The PDK used here is ASAP7 with modified .lib files: the timing, capacitance and power values were changed, while the .lef, .gds and wire RC files are unchanged. All results below are for the modified .lib, and differ from what the original PDK gives.

## src/rtl/mux_scan_pkg.sv

```systemverilog
// Shared constants for the mux scan sequencer: FSM encodings, the settle counter
// width and the default select width.
package mux_scan_pkg;

  localparam logic [1:0] ST_IDLE = 2'd0;
  localparam logic [1:0] ST_SCAN = 2'd1;
  localparam logic [1:0] ST_DONE = 2'd2;

  localparam int CNT_W     = 8;
  localparam int DEF_SEL_W = 2;

endpackage

```

## src/rtl/mux_scan_sequencer_if.sv

```systemverilog
// Scan sequencer <-> mux/consumer bundle: select out, mux output in, and the
// start request plus the valid/ready packed-word handshake.
interface mux_scan_sequencer_if #(
  parameter int SEL_W = 2
);
  localparam int N = 1 << SEL_W;

  logic             start;
  logic             f;
  logic [SEL_W-1:0] sel;
  logic             busy;
  logic             valid;
  logic             ready;
  logic [N-1:0]     data;

  modport master (
    input  start, f, ready,
    output sel, busy, valid, data
  );

  modport slave (
    output start, f, ready,
    input  sel, busy, valid, data
  );
endinterface

```

## src/rtl/mux_scan_settle_cnt.sv

```systemverilog
// Per-channel settle timer: counts while enabled and flags the last cycle of the
// settle window with tick, wrapping to zero on that cycle.
module mux_scan_settle_cnt
  import mux_scan_pkg::*;
#(
  parameter int SETTLE_CYC = 1
) (
  input  logic clk,
  input  logic rst,
  input  logic clr,
  input  logic en,
  output logic tick
);

  localparam logic [CNT_W-1:0] TICK_AT = CNT_W'(SETTLE_CYC - 1);

  logic [CNT_W-1:0] cnt_q;
  logic [CNT_W-1:0] cnt_d;

  // tick and next count
  always_comb begin
    tick  = 1'b0;
    cnt_d = cnt_q;
    if (clr) begin
      cnt_d = '0;
    end else if (en) begin
      if (cnt_q == TICK_AT) begin
        tick  = 1'b1;
        cnt_d = '0;
      end else begin
        cnt_d = cnt_q + CNT_W'(1);
      end
    end else begin
      cnt_d = cnt_q;
    end
  end

  // counter register
  always_ff @(posedge clk or posedge rst) begin
    if (rst) begin
      cnt_q <= '0;
    end else begin
      cnt_q <= cnt_d;
    end
  end

endmodule

```

## src/rtl/mux_scan_sequencer.sv

```systemverilog
// Steps the 4:1 mux select through every channel, samples f after a settle time
// and offers the packed word on valid/ready. MUX_SCAN_CONTINUOUS_EN: restart on handshake.
module mux_scan_sequencer
  import mux_scan_pkg::*;
#(
  parameter int SEL_W      = DEF_SEL_W,
  parameter int SETTLE_CYC = 1
) (
  input  logic                 clk,
  input  logic                 rst,
  mux_scan_sequencer_if.master bus
);

  localparam int               N        = 1 << SEL_W;
  localparam logic [SEL_W-1:0] SEL_LAST = SEL_W'(N - 1);

  logic [1:0]       state_q, state_d;
  logic [SEL_W-1:0] sel_q, sel_d;
  logic [N-1:0]     data_q, data_d;
  logic             busy_q, busy_d;
  logic             valid_q, valid_d;
  logic             tick;
  logic             scan_en;

  assign scan_en = (state_q == ST_SCAN);

  mux_scan_settle_cnt #(
    .SETTLE_CYC(SETTLE_CYC)
  ) u_settle (
    .clk (clk),
    .rst (rst),
    .clr (~scan_en),
    .en  (scan_en),
    .tick(tick)
  );

  // next state, select and sample word
  always_comb begin
    state_d = state_q;
    sel_d   = sel_q;
    data_d  = data_q;
    case (state_q)
      ST_IDLE: begin
        sel_d = '0;
        if (bus.start) begin
          state_d = ST_SCAN;
          data_d  = '0;
        end else begin
          state_d = ST_IDLE;
        end
      end
      ST_SCAN: begin
        if (tick) begin
          data_d[sel_q] = bus.f;
          if (sel_q == SEL_LAST) begin
            state_d = ST_DONE;
          end else begin
            sel_d = sel_q + SEL_W'(1);
          end
        end else begin
          state_d = ST_SCAN;
        end
      end
      ST_DONE: begin
        // start is deliberately not looked at here; it is never queued
        if (bus.ready) begin
`ifdef MUX_SCAN_CONTINUOUS_EN
          state_d = ST_SCAN;
          data_d  = '0;
`else
          state_d = ST_IDLE;
`endif
          sel_d   = '0;
        end else begin
          state_d = ST_DONE;
        end
      end
      default: begin
        state_d = ST_IDLE;
        sel_d   = '0;
        data_d  = '0;
      end
    endcase
    busy_d  = (state_d == ST_SCAN);
    valid_d = (state_d == ST_DONE);
  end

  // state and output registers
  always_ff @(posedge clk or posedge rst) begin
    if (rst) begin
      state_q <= ST_IDLE;
      sel_q   <= '0;
      data_q  <= '0;
      busy_q  <= 1'b0;
      valid_q <= 1'b0;
    end else begin
      state_q <= state_d;
      sel_q   <= sel_d;
      data_q  <= data_d;
      busy_q  <= busy_d;
      valid_q <= valid_d;
    end
  end

  assign bus.sel   = sel_q;
  assign bus.data  = data_q;
  assign bus.busy  = busy_q;
  assign bus.valid = valid_q;

endmodule

```

## src/flat_wrapper.sv

```systemverilog
// flat-port wrapper written by rule: the top's interface ports become plain ports
module mux_scan_sequencer_flat import mux_scan_pkg::*;
#(
  parameter int SEL_W      = DEF_SEL_W,
  parameter int SETTLE_CYC = 1
)
  (clk, rst, bus_start, bus_f, bus_ready, bus_sel, bus_busy, bus_valid, bus_data);
  mux_scan_sequencer_if #(.SEL_W(SEL_W)) bus_i ();
  input  logic clk;
  input  logic rst;
  input wire logic [$bits(bus_i.start)-1:0] bus_start;
  input wire logic [$bits(bus_i.f)-1:0] bus_f;
  input wire logic [$bits(bus_i.ready)-1:0] bus_ready;
  output wire logic [$bits(bus_i.sel)-1:0] bus_sel;
  output wire logic [$bits(bus_i.busy)-1:0] bus_busy;
  output wire logic [$bits(bus_i.valid)-1:0] bus_valid;
  output wire logic [$bits(bus_i.data)-1:0] bus_data;
  assign bus_i.start = bus_start;
  assign bus_i.f = bus_f;
  assign bus_i.ready = bus_ready;
  assign bus_sel = bus_i.sel;
  assign bus_busy = bus_i.busy;
  assign bus_valid = bus_i.valid;
  assign bus_data = bus_i.data;
  mux_scan_sequencer #(.SEL_W(SEL_W), .SETTLE_CYC(SETTLE_CYC)) u_core (.clk(clk), .rst(rst), .bus(bus_i));
endmodule
```

## config.mk

```make
export PLATFORM = asap7
export DESIGN_NAME = mux_scan_sequencer_flat
export DESIGN_NICKNAME = d
export VERILOG_FILES = /design/src/rtl/mux_scan_pkg.sv /design/src/rtl/mux_scan_sequencer_if.sv /design/src/rtl/mux_scan_settle_cnt.sv /design/src/rtl/mux_scan_sequencer.sv /design/src/flat_wrapper.sv
export SDC_FILE = /design/constraint.sdc
export NUM_CORES = 1
export LEC_CHECK = 0
export ABC_AREA = 1
export BC_NLDM_LIB_FILES = /design/modified/asap7sc7p5t_AO_RVT_FF_nldm_211120.lib /design/modified/asap7sc7p5t_INVBUF_RVT_FF_nldm_220122.lib /design/modified/asap7sc7p5t_OA_RVT_FF_nldm_211120.lib /design/modified/asap7sc7p5t_SIMPLE_RVT_FF_nldm_211120.lib /design/modified/asap7sc7p5t_SEQ_RVT_FF_nldm_220123.lib
export BUFFER_PORTS_ARGS = -buffer_cell BUFx2_ASAP7_75t_R
export CAP_MARGIN = 20
export CELL_PAD_IN_SITES_DETAIL_PLACEMENT = 1
export CELL_PAD_IN_SITES_GLOBAL_PLACEMENT = 1
export CORE_MARGIN = 0.75
export CORE_UTILIZATION = 45
export CORNER = BC
export DETAILED_ROUTE_END_ITERATION = 8
export PLACE_DENSITY = 0.89
export SYNTH_ARGS = -nofsm -noshare
export SYNTH_HDL_FRONTEND = slang
export SYNTH_SLANG_ARGS = --single-unit
```

## constraint.sdc

```tcl
# times in ps, capacitances in fF
create_clock -name clk -period 250 [get_ports clk]
set_input_delay 25 -clock clk [delete_from_list [all_inputs] [get_ports clk]]
set_output_delay 25 -clock clk [all_outputs]
set_load 2 [all_outputs]
```

## asap7_excerpts/config.mk

```make
# Some lines of asap7/config.mk
# A value set with ?= is a default, which the design's own settings replace.
export DONT_USE_CELLS          = *x1p*_ASAP7* *xp*_ASAP7*
export DONT_USE_CELLS          += SDF* ICG*
export MIN_ROUTING_LAYER       ?= M2
export MIN_CLK_ROUTING_LAYER   ?= M4
export MAX_ROUTING_LAYER       ?= M7
```

## asap7_excerpts/tech.lef

```lef
# Some lines of asap7/lef/asap7_tech_1x_201209.lef
LAYER M1
  TYPE ROUTING ;
  DIRECTION VERTICAL ;
  PITCH 0.036 ;
  WIDTH 0.018 ;
END M1
LAYER M2
  TYPE ROUTING ;
  DIRECTION HORIZONTAL ;
  WIDTH 0.018 ;
  PITCH 0.045 0.036 ;
END M2
LAYER M3
  TYPE ROUTING ;
  DIRECTION VERTICAL ;
  PITCH 0.036 ;
  WIDTH 0.018 ;
END M3
LAYER M4
  TYPE ROUTING ;
  DIRECTION HORIZONTAL ;
  PITCH 0.048 ;
  WIDTH 0.024 ;
END M4
LAYER M5
  TYPE ROUTING ;
  DIRECTION VERTICAL ;
  PITCH 0.048 ;
  WIDTH 0.024 ;
END M5
LAYER M6
  TYPE ROUTING ;
  DIRECTION HORIZONTAL ;
  PITCH 0.064 ;
  WIDTH 0.032 ;
END M6
LAYER M7
  TYPE ROUTING ;
  DIRECTION VERTICAL ;
  PITCH 0.064 ;
  WIDTH 0.032 ;
  TYPE ROUTING ;
  DIRECTION VERTICAL ;
END M7
# Some lines of asap7/lef/asap7sc7p5t_28_R_1x_220121a.lef
SITE asap7sc7p5t
  CLASS CORE ;
  SIZE 0.054 BY 0.270 ;
END asap7sc7p5t
```

## asap7_excerpts/setRC.tcl

```tcl
# Some lines of asap7/setRC.tcl
# kohm/um and fF/um, for estimates until the routed wires are extracted.
set_layer_rc -layer M2 -resistance 4.62311E-02 -capacitance 1.84542E-01
set_layer_rc -layer M3 -resistance 3.63251E-02 -capacitance 1.53955E-01
set_layer_rc -layer M4 -resistance 2.03083E-02 -capacitance 1.89434E-01
set_layer_rc -layer M5 -resistance 1.93005E-02 -capacitance 1.71593E-01
set_layer_rc -layer M6 -resistance 1.18619E-02 -capacitance 1.76146E-01
set_layer_rc -layer M7 -resistance 1.25311E-02 -capacitance 1.47030E-01
set_wire_rc -signal -resistance 3.23151E-02 -capacitance 1.73323E-01
set_wire_rc -clock -resistance 5.13971E-02 -capacitance 1.44549E-01
```

## asap7_excerpts/modified/cells.lib

```liberty
/* modified .lib: these are not the original PDK's values */
/* Excerpt of the modified library that the flow read. It holds, for a selection of cell families,
   the type with the most instances after synthesis (run 1). Some cells of the worst setup path
   after synthesis (run 1) are included. Some of that path's arcs have their delay table, with only
   the index points near the path's slews and loads. Of an arc's conditions, only those that set its
   delay on the path are kept. The other tables are samples, cut to their first index points. Units
   and nominal conditions, the same in each file, are given once. Other cells, attributes and tables
   are omitted. */
/* /design/modified/asap7sc7p5t_AO_RVT_FF_nldm_211120.lib (modified) */
library (asap7sc7p5t_AO_RVT_FF_nldm_211120) {
  delay_model : table_lookup;
  capacitive_load_unit (1,ff);
  leakage_power_unit : "1pW";
  time_unit : "1ps";
  voltage_unit : "1V";
  input_threshold_pct_fall : 50;
  input_threshold_pct_rise : 50;
  nom_voltage : 0.77;
  output_threshold_pct_fall : 50;
  output_threshold_pct_rise : 50;
  slew_lower_threshold_pct_fall : 10;
  slew_lower_threshold_pct_rise : 10;
  slew_upper_threshold_pct_fall : 90;
  slew_upper_threshold_pct_rise : 90;
  lu_table_template (delay_template_7x7_x1) {
    variable_1 : input_net_transition;
    variable_2 : total_output_net_capacitance;
  }
  cell (AO21x2_ASAP7_75t_R) {
    area : 0.10206;
    pin (Y) {
      direction : output;
      function : "(A1 * A2) + (B)";
      timing () {
        related_pin : "B";
        timing_sense : positive_unate;
        timing_type : combinational;
        when : "(!A1 * A2)";
        cell_rise (delay_template_7x7_x1) {
          index_1 ("10, 20");
          index_2 ("1.44, 2.88, 5.76");
          values ( \
            "14.8697, 17.3797, 21.8854", \
            "17.7338, 20.2745, 24.7945" \
          );
        }
      }
    }
    pin (A1) {
      direction : input;
      capacitance : 0.706384;
    }
    pin (A2) {
      direction : input;
      capacitance : 0.724536;
    }
    pin (B) {
      direction : input;
      capacitance : 0.724825;
    }
  }
  cell (AOI21x1_ASAP7_75t_R) {
    area : 0.11664;
    leakage_power () {
      value : 42.8201;
    }
    pin (Y) {
      direction : output;
      function : "(!A1 * !B) + (!A2 * !B)";
    }
    pin (A1) {
      direction : input;
      capacitance : 1.41336;
    }
    pin (A2) {
      direction : input;
      capacitance : 1.24234;
    }
    pin (B) {
      direction : input;
      capacitance : 1.41545;
    }
  }
}
/* /design/modified/asap7sc7p5t_INVBUF_RVT_FF_nldm_220122.lib (modified) */
library (asap7sc7p5t_INVBUF_RVT_FF_nldm_211120) {
  lu_table_template (delay_template_7x7_x1) {
    variable_1 : input_net_transition;
    variable_2 : total_output_net_capacitance;
  }
  cell (INVx1_ASAP7_75t_R) {
    area : 0.04374;
    leakage_power () {
      value : 29.0284;
    }
    pin (Y) {
      direction : output;
      function : "!A";
    }
    pin (A) {
      direction : input;
      capacitance : 0.834134;
    }
  }
  cell (INVx4_ASAP7_75t_R) {
    area : 0.08748;
    pin (Y) {
      direction : output;
      function : "!A";
      timing () {
        related_pin : "A";
        timing_sense : negative_unate;
        timing_type : combinational;
        cell_fall (delay_template_7x7_x1) {
          index_1 ("20, 40, 80, 160");
          index_2 ("2.88, 5.76");
          values ( \
            "8.84132, 12.331", \
            "11.0626, 15.7769", \
            "13.6867, 19.9081", \
            "16.4014, 24.7551" \
          );
        }
      }
    }
    pin (A) {
      direction : input;
      capacitance : 3.16383;
    }
  }
}
/* /design/modified/asap7sc7p5t_OA_RVT_FF_nldm_211120.lib (modified) */
library (asap7sc7p5t_OA_RVT_FF_nldm_211120) {
  lu_table_template (delay_template_7x7_x1) {
    variable_1 : input_net_transition;
    variable_2 : total_output_net_capacitance;
  }
  cell (OA21x2_ASAP7_75t_R) {
    area : 0.10206;
    leakage_power () {
      value : 80.5072;
    }
    pin (Y) {
      direction : output;
      function : "(A1 * B) + (A2 * B)";
      timing () {
        related_pin : "A1";
        timing_sense : positive_unate;
        timing_type : combinational;
        cell_rise (delay_template_7x7_x1) {
          index_1 ("5, 10");
          index_2 ("1.44, 2.88");
          values ( \
            "15.3067, 17.7833", \
            "16.737, 19.2141" \
          );
        }
      }
    }
    pin (A1) {
      direction : input;
      capacitance : 0.884251;
    }
    pin (A2) {
      direction : input;
      capacitance : 0.927341;
    }
    pin (B) {
      direction : input;
      capacitance : 0.909939;
    }
  }
}
/* /design/modified/asap7sc7p5t_SIMPLE_RVT_FF_nldm_211120.lib (modified) */
library (asap7sc7p5t_SIMPLE_RVT_FF_nldm_250407) {
  lu_table_template (delay_template_7x7) {
    variable_1 : input_net_transition;
    variable_2 : total_output_net_capacitance;
  }
  power_lut_template (power_template_7x7) {
    variable_1 : input_transition_time;
    variable_2 : total_output_net_capacitance;
  }
  cell (AND2x2_ASAP7_75t_R) {
    area : 0.08748;
    cell_leakage_power : 74.0255;
    leakage_power () {
      value : 74.0255;
    }
    pin (Y) {
      direction : output;
      function : "(A * B)";
      timing () {
        related_pin : "A";
        timing_sense : positive_unate;
        timing_type : combinational;
        cell_rise (delay_template_7x7) {
          index_1 ("5, 10");
          index_2 ("1.44, 2.88, 5.76");
          values ( \
            "18.6179, 21.8059, 27.3051", \
            "19.8606, 23.0455, 28.5375" \
          );
        }
      }
    }
    pin (A) {
      direction : input;
      capacitance : 0.706909;
    }
    pin (B) {
      direction : input;
      capacitance : 0.721264;
    }
  }
  cell (NAND2x1_ASAP7_75t_R) {
    area : 0.08748;
    cell_leakage_power : 48.9253;
    leakage_power () {
      value : 48.9253;
    }
    pin (Y) {
      direction : output;
      function : "(!A) + (!B)";
      timing () {
        related_pin : "A";
        timing_sense : negative_unate;
        timing_type : combinational;
        cell_rise (delay_template_7x7) {
          index_1 ("5, 10");
          index_2 ("0.72, 1.44, 2.88");
          values ( \
            "8.68553, 10.9281, 15.2872", \
            "10.5213, 12.7772, 17.166" \
          );
        }
      }
      internal_power () {
        related_pin : "B";
        rise_power (power_template_7x7) {
          index_1 ("5, 10, 20");
          index_2 ("0.72, 1.44, 2.88");
          values ( \
            "0.204604, 0.223698, 0.241169", \
            "0.186611, 0.203177, 0.222446", \
            "0.18025, 0.19016, 0.203456" \
          );
        }
      }
    }
    pin (A) {
      direction : input;
      capacitance : 1.18688;
    }
    pin (B) {
      direction : input;
      capacitance : 1.1886;
    }
  }
  cell (NOR2x1_ASAP7_75t_R) {
    area : 0.08748;
    cell_leakage_power : 47.2491;
    leakage_power () {
      value : 47.2491;
    }
    pin (Y) {
      direction : output;
      function : "(!A * !B)";
      internal_power () {
        related_pin : "B";
        rise_power (power_template_7x7) {
          index_1 ("5, 10");
          index_2 ("0.72, 1.44, 2.88");
          values ( \
            "0.3147, 0.321972, 0.327822", \
            "0.306614, 0.312645, 0.320593" \
          );
        }
      }
    }
    pin (A) {
      direction : input;
      capacitance : 1.27464;
    }
    pin (B) {
      direction : input;
      capacitance : 1.2919;
    }
  }
  cell (NOR2x2_ASAP7_75t_R) {
    area : 0.1458;
    pin (Y) {
      direction : output;
      function : "(!A * !B)";
      timing () {
        related_pin : "B";
        timing_sense : negative_unate;
        timing_type : combinational;
        cell_rise (delay_template_7x7) {
          index_1 ("5, 10, 20, 40");
          index_2 ("11.52, 23.04");
          values ( \
            "15.4834, 27.3537", \
            "16.7246, 28.6183", \
            "19.264, 31.1798", \
            "24.2501, 36.3505" \
          );
        }
      }
    }
    pin (A) {
      direction : input;
      capacitance : 2.46672;
    }
    pin (B) {
      direction : input;
      capacitance : 2.6051;
    }
  }
  cell (OR4x1_ASAP7_75t_R) {
    area : 0.10206;
    cell_leakage_power : 61.4611;
    leakage_power () {
      value : 61.4611;
    }
    pin (Y) {
      direction : output;
      function : "(A) + (B) + (C) + (D)";
      timing () {
        related_pin : "A";
        timing_sense : positive_unate;
        timing_type : combinational;
        cell_rise (delay_template_7x7) {
          index_1 ("5, 10");
          index_2 ("0.72, 1.44, 2.88");
          values ( \
            "9.66634, 11.6622, 15.4052", \
            "11.0475, 13.0457, 16.7997" \
          );
        }
      }
    }
    pin (A) {
      direction : input;
      capacitance : 0.637222;
    }
    pin (B) {
      direction : input;
      capacitance : 0.595236;
    }
    pin (C) {
      direction : input;
      capacitance : 0.593964;
    }
    pin (D) {
      direction : input;
      capacitance : 0.61153;
    }
  }
  cell (TIEHIx1_ASAP7_75t_R) {
    area : 0.04374;
    cell_leakage_power : 0.882143;
    leakage_power () {
      value : 0.882143;
    }
    pin (H) {
      direction : output;
      function : "1";
    }
  }
}
/* /design/modified/asap7sc7p5t_SEQ_RVT_FF_nldm_220123.lib (modified) */
library (asap7sc7p5t_SEQ_RVT_FF_nldm_220123) {
  lu_table_template (delay_template_7x7) {
    variable_1 : input_net_transition;
    variable_2 : total_output_net_capacitance;
  }
  power_lut_template (passive_power_template_7x1) {
    variable_1 : input_transition_time;
  }
  cell (DFFASRHQNx1_ASAP7_75t_R) {
    area : 0.37908;
    leakage_power () {
      value : 108.682;
    }
    pin (QN) {
      direction : output;
      function : "IQN";
      timing () {
        related_pin : "CLK";
        timing_sense : non_unate;
        timing_type : rising_edge;
        cell_rise (delay_template_7x7) {
          index_1 ("5, 10");
          index_2 ("2.88, 5.76");
          values ( \
            "53.7143, 64.9407", \
            "55.4867, 66.7109" \
          );
        }
      }
    }
    pin (CLK) {
      direction : input;
      capacitance : 0.513215;
      internal_power () {
        when : "(!D * !RESETN * !SETN * !QN)";
        rise_power (passive_power_template_7x1) {
          index_1 ("5, 10");
          values ( \
            "0.22746, 0.224169" \
          );
        }
      }
    }
    pin (D) {
      direction : input;
      capacitance : 0.635898;
    }
    pin (RESETN) {
      direction : input;
      capacitance : 0.818967;
    }
    pin (SETN) {
      direction : input;
      capacitance : 1.18775;
    }
    ff (IQN,IQNN) {
      clear : "!SETN";
      clocked_on : "CLK";
      next_state : "!D";
      preset : "!RESETN";
    }
  }
}
```

# results with the modified .lib
# Cells and area after synthesis (run 1), for the excerpt's cell types
# cell_type count area_um2
set synth_cells_by_type {}
lappend synth_cells_by_type {NOR2x1 24 2.100}
lappend synth_cells_by_type {INVx1 19 0.831}
lappend synth_cells_by_type {NAND2x1 17 1.487}
lappend synth_cells_by_type {DFFASRHQNx1 16 6.065}
lappend synth_cells_by_type {AND2x2 5 0.437}
lappend synth_cells_by_type {AOI21x1 3 0.350}
lappend synth_cells_by_type {OA21x2 3 0.306}
lappend synth_cells_by_type {NOR2x2 1 0.146}
lappend synth_cells_by_type {AO21x2 1 0.102}
lappend synth_cells_by_type {OR4x1 1 0.102}
lappend synth_cells_by_type {INVx4 1 0.087}
lappend synth_cells_by_type {TIEHIx1 1 0.044}
lappend synth_cells_by_type {{other types (7)} 15 1.968}
lappend synth_cells_by_type {{all cells} 107 14.026}

# Cell delays on the worst setup path before layout (run 1)
# OpenSTA, ideal clock, no wires.
dict set report synth_path_start {
  path_type {reg2reg}
  launch_clock_arrival_ps 0.0
}
# cell_type arc edges in_slew_ps load_fF arc_delay_ps
set synth_path_arcs {}
lappend synth_path_arcs {DFFASRHQNx1 {CLK -> QN} {rise -> rise} 0.0 4.35 57.7}
lappend synth_path_arcs {INVx4 {A -> Y} {rise -> fall} 41.5 5.42 15.4}
lappend synth_path_arcs {NOR2x2 {B -> Y} {fall -> rise} 19.3 13.76 21.4}
lappend synth_path_arcs {INVx8 {A -> Y} {rise -> fall} 37.5 9.98 14.5}
lappend synth_path_arcs {AOI21x1 {B -> Y} {fall -> rise} 18.3 12.74 47.0}
lappend synth_path_arcs {NOR2x1 {B -> Y} {rise -> fall} 86.2 2.92 21.3}
lappend synth_path_arcs {NOR2x1 {B -> Y} {fall -> rise} 25.9 0.72 7.8}
lappend synth_path_arcs {AO21x2 {B -> Y} {rise -> rise} 10.2 0.64 13.5}
dict set report synth_path_end {
  arrival_time_ps 198.7
  t_required_ps 232.9
  setup_slack_ps 34.3
}

# results with the modified .lib
==> results_dict.tcl, run 1 <==
set metrics [dict create \
    async_flop_share_pct 100 \
    p_per_area_nw_per_um2 21300 \
    synth_area_um2 14.0 \
    ys_ff_latch 16 \
    gp_congestion 0.486 \
    fill_cells 245 \
    arrival_ps 265 \
    synth_top_cell_by_area "DFFASRHQNx1" \
    hold_path.class "input port to async pin" \
    yosys-top-cells-area "DFFASRHQNx1, NOR2x1, NAND2x1" \
    layout.nets 144 \
    placed_cells 174 \
    yosys_warnings 1 \
    slew_headroom_pct 61.5 \
    setup_tns_ps 0 \
    max_cap_viol_count 0 \
    clock_latency_ps 45 \
    synth_adder_area_share_pct 0 \
    cts_hold_buf 0 \
    fin_crit_ps 233 \
    n_antenna_cell 0 \
    yosysSeqAreaShare_pct 43.2 \
    port-buffer-count 12 \
    worst_slew_pin_slew_ps 123 \
    synth_compound_gate_area_share_pct 8.11 \
    wl_m2_um 96 \
    syn-mean-instance-area_um2 0.131 \
    drive_gt1_share_pct 20.4 \
    first_iter_violations 24 \
    synth_comb_area_leader "simple AND/OR/NAND/NOR gates" \
    reg2reg_slack_ps 17 \
    r2r_start "u_core.state_q[1]$_DFF_PP0_" \
    p_leak_nw 5.74 \
    drc 0 \
    coreArea_um2 30.0 \
    wl_per_cell_um 1.37 \
    synth_xor_area_share_pct 0 \
    m4RoutedLength_um 13 \
    rsz0062_at_grt "no" \
    worst_path_max_delay_cell "DFFASRHQNx1" \
    worstSetupPathType "register to register" \
    ir_drop_mv 11.4 \
    critPathRequiredTime_ps 281 \
    die_y_um 7.08 \
    dp_hpwl_um 195 \
    hold_viol 0 \
    slew_violations 0 \
    min_period_over_period_pct 93.3 \
    setup_violations 0 \
    synth_ff_type "DFFASRHQNx1" \
    cts_resized 0 \
    initial_core_util_pct 46.7 \
    r2r_cells 7 \
    status "finished, final reports clean" \
    hold_ws_ps 5.92 \
    syn_to_final_growth_pct 20.8 \
    cts_buffers 3 \
    synth_commonest_cells "NOR2x1, INVx1, NAND2x1" \
    routed_wl_um 242 \
    grt_max_degree 17 \
    dr.pass1.iters 2 \
    max_freq_mhz 4290 \
    tritoncts "done" \
    ctsRootBufferMaster "BUFx2" \
    skew_ps 3.03 \
    grtUsageTotal_pct 6.70 \
    grt_pass1_vias 975 \
    post-synth-top-count-cell "NOR2x1" \
    cp-end-kind "register" \
    crit-reg2reg-capture "u_core.bus.sel[0]$_DFFE_PP0P_" \
    num_vias 931 \
    wl_m3_um 125 \
    rows 20 \
    netlist.area_leader.share_pct 43.2 \
    setup.worst_path.start_class "register" \
    clk_pin_slew_worst_paths_ps 26 \
    layout.cells.non_filler 177 \
    ys_types 19 \
    ant_nets 0 \
    die_area_um2 50.2 \
    clk_path_buf_depth 2 \
    cts_setup_buffers 0 \
    yosys.area_share.simple_pct 40.7 \
    pin_count 13 \
    path_max_fanout 8 \
    grt-ovfl-total 0 \
    crit_chain "INVx4, NOR2x2, INVx8, AOI21x1, NOR2x1, NOR2x1, AO21x2" \
    max_stage_delay_ps 66 \
    die_w_um 7.08 \
    cts.sinks 16 \
    via_per_inst 5.26 \
    netlist_instances 107 \
    grt_pass1_wl_um 420 \
    cp_common_cell "NOR2x1" \
    htree_levels 1 \
]
report_power, final:
part	switching, W	internal, W
registers	0.0000282	0.0000675
clock network	0.0000297	0.0000133
logic	0.000160	0.0000630
registers in the layout, indices dropped and copies added, names as in the netlist:
register and cells:
u_core.bus.data 4, u_core.bus.sel 2, u_core.state_q 2, u_core.u_settle.cnt_q 8
metal layers:
metal,GRT usage (%),part of all wire (%),vias up
M3,13.7,52,31
M1,-,-,365
M6,0,0,0
M2,14.5,40,525
M4,2.02,5.4,10
M7,0,0,-
M5,2.52,2.9,0
kinds of logic (layout without fill, tap and decap cells):
kind of cell / Yosys count / in the layout
buffers and inverters: 21 / 36
flip-flops: 16 / 16
other: 1 / 16
AND/OR/NAND/NOR: 58 / 58
AO/OA/AOI/OAI: 11 / 11
how the worst max path moves through the flow:
stage	start	to	slack (ps)	depth (start not counted)
after floorplan	u_core.state_q[1]$_DFF_PP0_	u_core.bus.sel[0]$_DFFE_PP0P_	34	7
after global placement	u_core.state_q[1]$_DFF_PP0_	u_core.bus.sel[0]$_DFFE_PP0P_	28	7
after detailed placement	u_core.state_q[1]$_DFF_PP0_	u_core.bus.sel[0]$_DFFE_PP0P_	24	7
after CTS	u_core.state_q[1]$_DFF_PP0_	u_core.bus.sel[0]$_DFFE_PP0P_	18	7
after global routing	u_core.state_q[1]$_DFF_PP0_	u_core.bus.sel[0]$_DFFE_PP0P_	9	7
final	u_core.state_q[1]$_DFF_PP0_	u_core.bus.sel[0]$_DFFE_PP0P_	17	7
layout make-up:
class                   count  area, µm²  area share [%]
repair buffers             12      0.875            5.16
tie cells                  16      0.700            4.13
clock buffers               3      0.219            1.29
flip-flops and latches     16       6.07            35.8
multi-input cells          69       6.85            40.4
inverters                  21       1.06            6.28
well taps                  40       1.17            6.88
cells in the final DEF, fill, tap and decap left out:
cell	Yosys	final
DFFASRHQNx1	16	16
OR4x1	1	1
AND3x1	3	3
INVx1	19	19
NOR3x2	1	1
AND2x2	5	5
OR3x1	1	1
INVx8	1	1
OAI21x1	1	1
AOI21x1	3	3
NAND2x1	17	17
AO21x2	1	1
NOR2x2	1	1
BUFx2	0	15
NOR2x1	24	24
OA21x2	3	3
NOR3x1	5	5
AO21x1	3	3
INVx4	1	1
TIEHIx1	1	16
critical path, delay by kind of cell (launching register included):
kind	cells	cell delay, ps
compound gates	2	65
buf+inv	2	29
simple gates	3	54
flops	1	66
through the flow:
stage                     setup WS (ps)  total power (W)  utilization [%]  area [µm²]
after floorplan                    34.3         0.000280                -        14.7
after global placement             27.8         0.000317             55.7        16.7
after detailed placement           24.1         0.000322             55.7        16.7
after CTS                          18.5         0.000366             56.4        16.9
after global routing               8.94         0.000382             56.4        16.9
final                              16.7         0.000362             56.4        16.9
No activity file was read; power rests on OpenSTA's default activity.
==> inputs of run 2 (changes only) <==
--- a/config.mk
+++ b/config.mk
@@ -12,10 +12,11 @@
 export CELL_PAD_IN_SITES_DETAIL_PLACEMENT = 1
 export CELL_PAD_IN_SITES_GLOBAL_PLACEMENT = 1
 export CORE_MARGIN = 0.75
-export CORE_UTILIZATION = 45
+export CORE_UTILIZATION = 42
 export CORNER = BC
+export CTS_BUF_LIST = BUFx4_ASAP7_75t_R BUFx8_ASAP7_75t_R
 export DETAILED_ROUTE_END_ITERATION = 8
-export PLACE_DENSITY = 0.89
+export PLACE_DENSITY = 0.88
 export SYNTH_ARGS = -nofsm -noshare
 export SYNTH_HDL_FRONTEND = slang
 export SYNTH_SLANG_ARGS = --single-unit
==> constraint.sdc (replaced) <==
# times in ps, capacitances in fF
create_clock -name clk -period 200 [get_ports clk]
set_input_delay 20 -clock clk [delete_from_list [all_inputs] [get_ports clk]]
set_output_delay 20 -clock clk [all_outputs]
set_load 2 [all_outputs]
# results with the modified .lib
==> run 2 against run 1 <==
Effect of this change:
- register-to-register slack got worse by 14 ps
- global-route usage barely moved
- sequential cell count unchanged
- cell count up 7.9%
- clock-buffer cell count did not move
- combinational power up 41%
- via count grew 5.9%
- sequential share of layout area fell by 2.6 points
- non-clock buffer count up 11
- cell area up 7.7%
- fmax is 18% higher
- critical path type unchanged
- largest cell class unchanged
==> results_dict.tcl, run 2 (synthesis results as in run 1) <==
set metrics [dict create \
    status "finished, final reports clean" \
    skew_ps 2.71 \
    die_area_um2 53.0 \
    ir_drop_mv 12.1 \
    power_w 0.000502 \
    rows 21 \
    m4RoutedLength_um 20 \
    tritoncts "done" \
    cp-end-kind "register" \
    rsz0062_at_grt "yes" \
    wl_m3_um 135 \
    layout.nets 155 \
    grt_pass1_vias 1010 \
    setup_violations 0 \
    gp_congestion 0.479 \
    num_vias 986 \
    setup.worst_path.start_class "register" \
    coreArea_um2 32.5 \
    slew_violations 0 \
    grt-ovfl-total 0 \
    final-seq-area_um2 6.07 \
    layout_commonest_cell "NOR2x1" \
    cts_buffers 3 \
    die_w_um 7.28 \
    pin_count 13 \
    drc 0 \
    drive_gt1_share_pct 28.9 \
    max_cap_viol_count 0 \
    clk_pin_slew_worst_paths_ps 19 \
    crit-reg2reg-capture "u_core.bus.data[3]$_DFFE_PP0P_" \
    routed_wl_um 260 \
    wl_per_cell_um 1.36 \
    via_per_inst 5.16 \
    p_leak_nw 7.02 \
    n_antenna_cell 0 \
    slew_headroom_pct 60.7 \
    grt_pass1_wl_um 439 \
    arrival_ps 237 \
    hold_viol 0 \
    syn_to_final_growth_pct 30.1 \
    wl_m2_um 94 \
    fin_ws_ps 2.82 \
    placed_cells 181 \
    fill_cells 252 \
    worstSetupPathType "register to register" \
    min_delay_path_depth 4 \
    largest_reg_flops 8 \
    top_register "u_core.u_settle.cnt_q" \
    dp_slack_ps -6.68 \
    critPathRequiredTime_ps 240 \
    clock_latency_ps 53 \
    hold_path.class "input port to register" \
    clk_path_buf_depth 2 \
    grtUsageTotal_pct 6.70 \
    grt_max_degree 17 \
    dr.pass1.iters 2 \
    first_iter_violations 21 \
    ant_nets 0 \
    max_freq_mhz 5070 \
    hold_path.startpoint "bus_start" \
    whs_endpoint "u_core.state_q[0]$_DFF_PP0_" \
    port-buffer-count 12 \
    reg2reg_slack_ps 3 \
    dp_hpwl_um 184 \
    die_y_um 7.28 \
    initial_core_util_pct 43.2 \
    path_max_fanout 4 \
    min_period_over_period_pct 98.6 \
    layout.cells.non_filler 191 \
    worst_slew_pin_slew_ps 126 \
    mostFrequentLayoutCells "NOR2x1, NAND2x1, INVx1, DFFASRHQNx1, TIEHIx1" \
    hold_ws_ps 2.91 \
    multi_input_area_um2 6.85 \
    p_per_area_nw_per_um2 27500 \
    r2r_start "u_core.state_q[1]$_DFF_PP0_" \
    htree_levels 1 \
    fin_crit_ps 197 \
    ctsRootBufferMaster "BUFx4" \
    r2r_cells 8 \
    cts.sinks 16 \
]
==> run 2: worst max path at each step <==
stage	startpoint	endpoint	slack, ps	depth (start not counted)
final	u_core.state_q[1]$_DFF_PP0_	u_core.bus.data[3]$_DFFE_PP0P_	3	8
after global routing	u_core.state_q[1]$_DFF_PP0_	u_core.bus.data[0]$_DFFE_PP0P_	-4	7
after CTS	u_core.u_settle.cnt_q[0]$_DFF_PP0_	u_core.bus.data[3]$_DFFE_PP0P_	0.7	8
after detailed placement	u_core.u_settle.cnt_q[0]$_DFF_PP0_	u_core.bus.sel[0]$_DFFE_PP0P_	-7	6
after global placement	u_core.state_q[1]$_DFF_PP0_	u_core.bus.data[1]$_DFFE_PP0P_	-3	8
after floorplan	u_core.state_q[1]$_DFF_PP0_	u_core.bus.sel[0]$_DFFE_PP0P_	-16	7
==> run 2: stage by stage <==
| step | setup TNS, ps | instance area (µm²) | utilization [%] |
|---|---|---|---|
| 2_1_floorplan | -78.8 | 14.7 | - |
| 3_3_place_gp | -11.5 | 17.3 | 53.2 |
| 3_5_place_dp | -29.2 | 17.3 | 53.2 |
| 4_1_cts | 0 | 18.0 | 55.5 |
| 5_1_grt | -12.8 | 18.3 | 56.2 |
| 6_report | 0 | 18.3 | 56.2 |
==> run 2: final cells by class <==
type | count | area share [%]
multi-input cells | 69 | 37.5
well taps | 42 | 6.71
clock inverters | 1 | 0.240
repair buffers | 23 | 10.6
inverters | 21 | 6.15
flip-flops and latches | 16 | 33.2
tie cells | 16 | 3.83
clock buffers | 3 | 1.68
==> run 2: power by group <==
group           total, W  internal, W  switching, W
Sequential      0.000117    0.0000844     0.0000322
Combinational   0.000314    0.0000979      0.000216
Clock          0.0000722    0.0000304     0.0000418
Total           0.000502     0.000213      0.000290
==> run 2: critical path, stage by stage (launching register included) <==
cell         delay, ps
DFFASRHQNx1         65
INVx4               17
NOR2x2              14
INVx8               10
AOI21x1             13
BUFx3               29
NOR3x2              13
NAND2x1             11
NAND2x1             12
==> run 2: layer usage <==
metal	global-route usage (%)	vias up	share of wire (%)
M3	14.3	46	52
M6	0	0	0
M5	2.84	0	3.8
M4	1.47	9	7.7
M2	14.3	543	36
M7	0	-	0
M1	-	388	-
==> run 2: repair_timing <==
item | in CTS | in global routing
endpoints found under the hold margin | 16 | 0
hold buffers | 1 | 0
pin swaps | 1 | 6
gates cloned | 0 | 0
setup buffers | 3 | 2
resized for setup | 0 | 4
endpoints found under the setup margin | 6 | 6
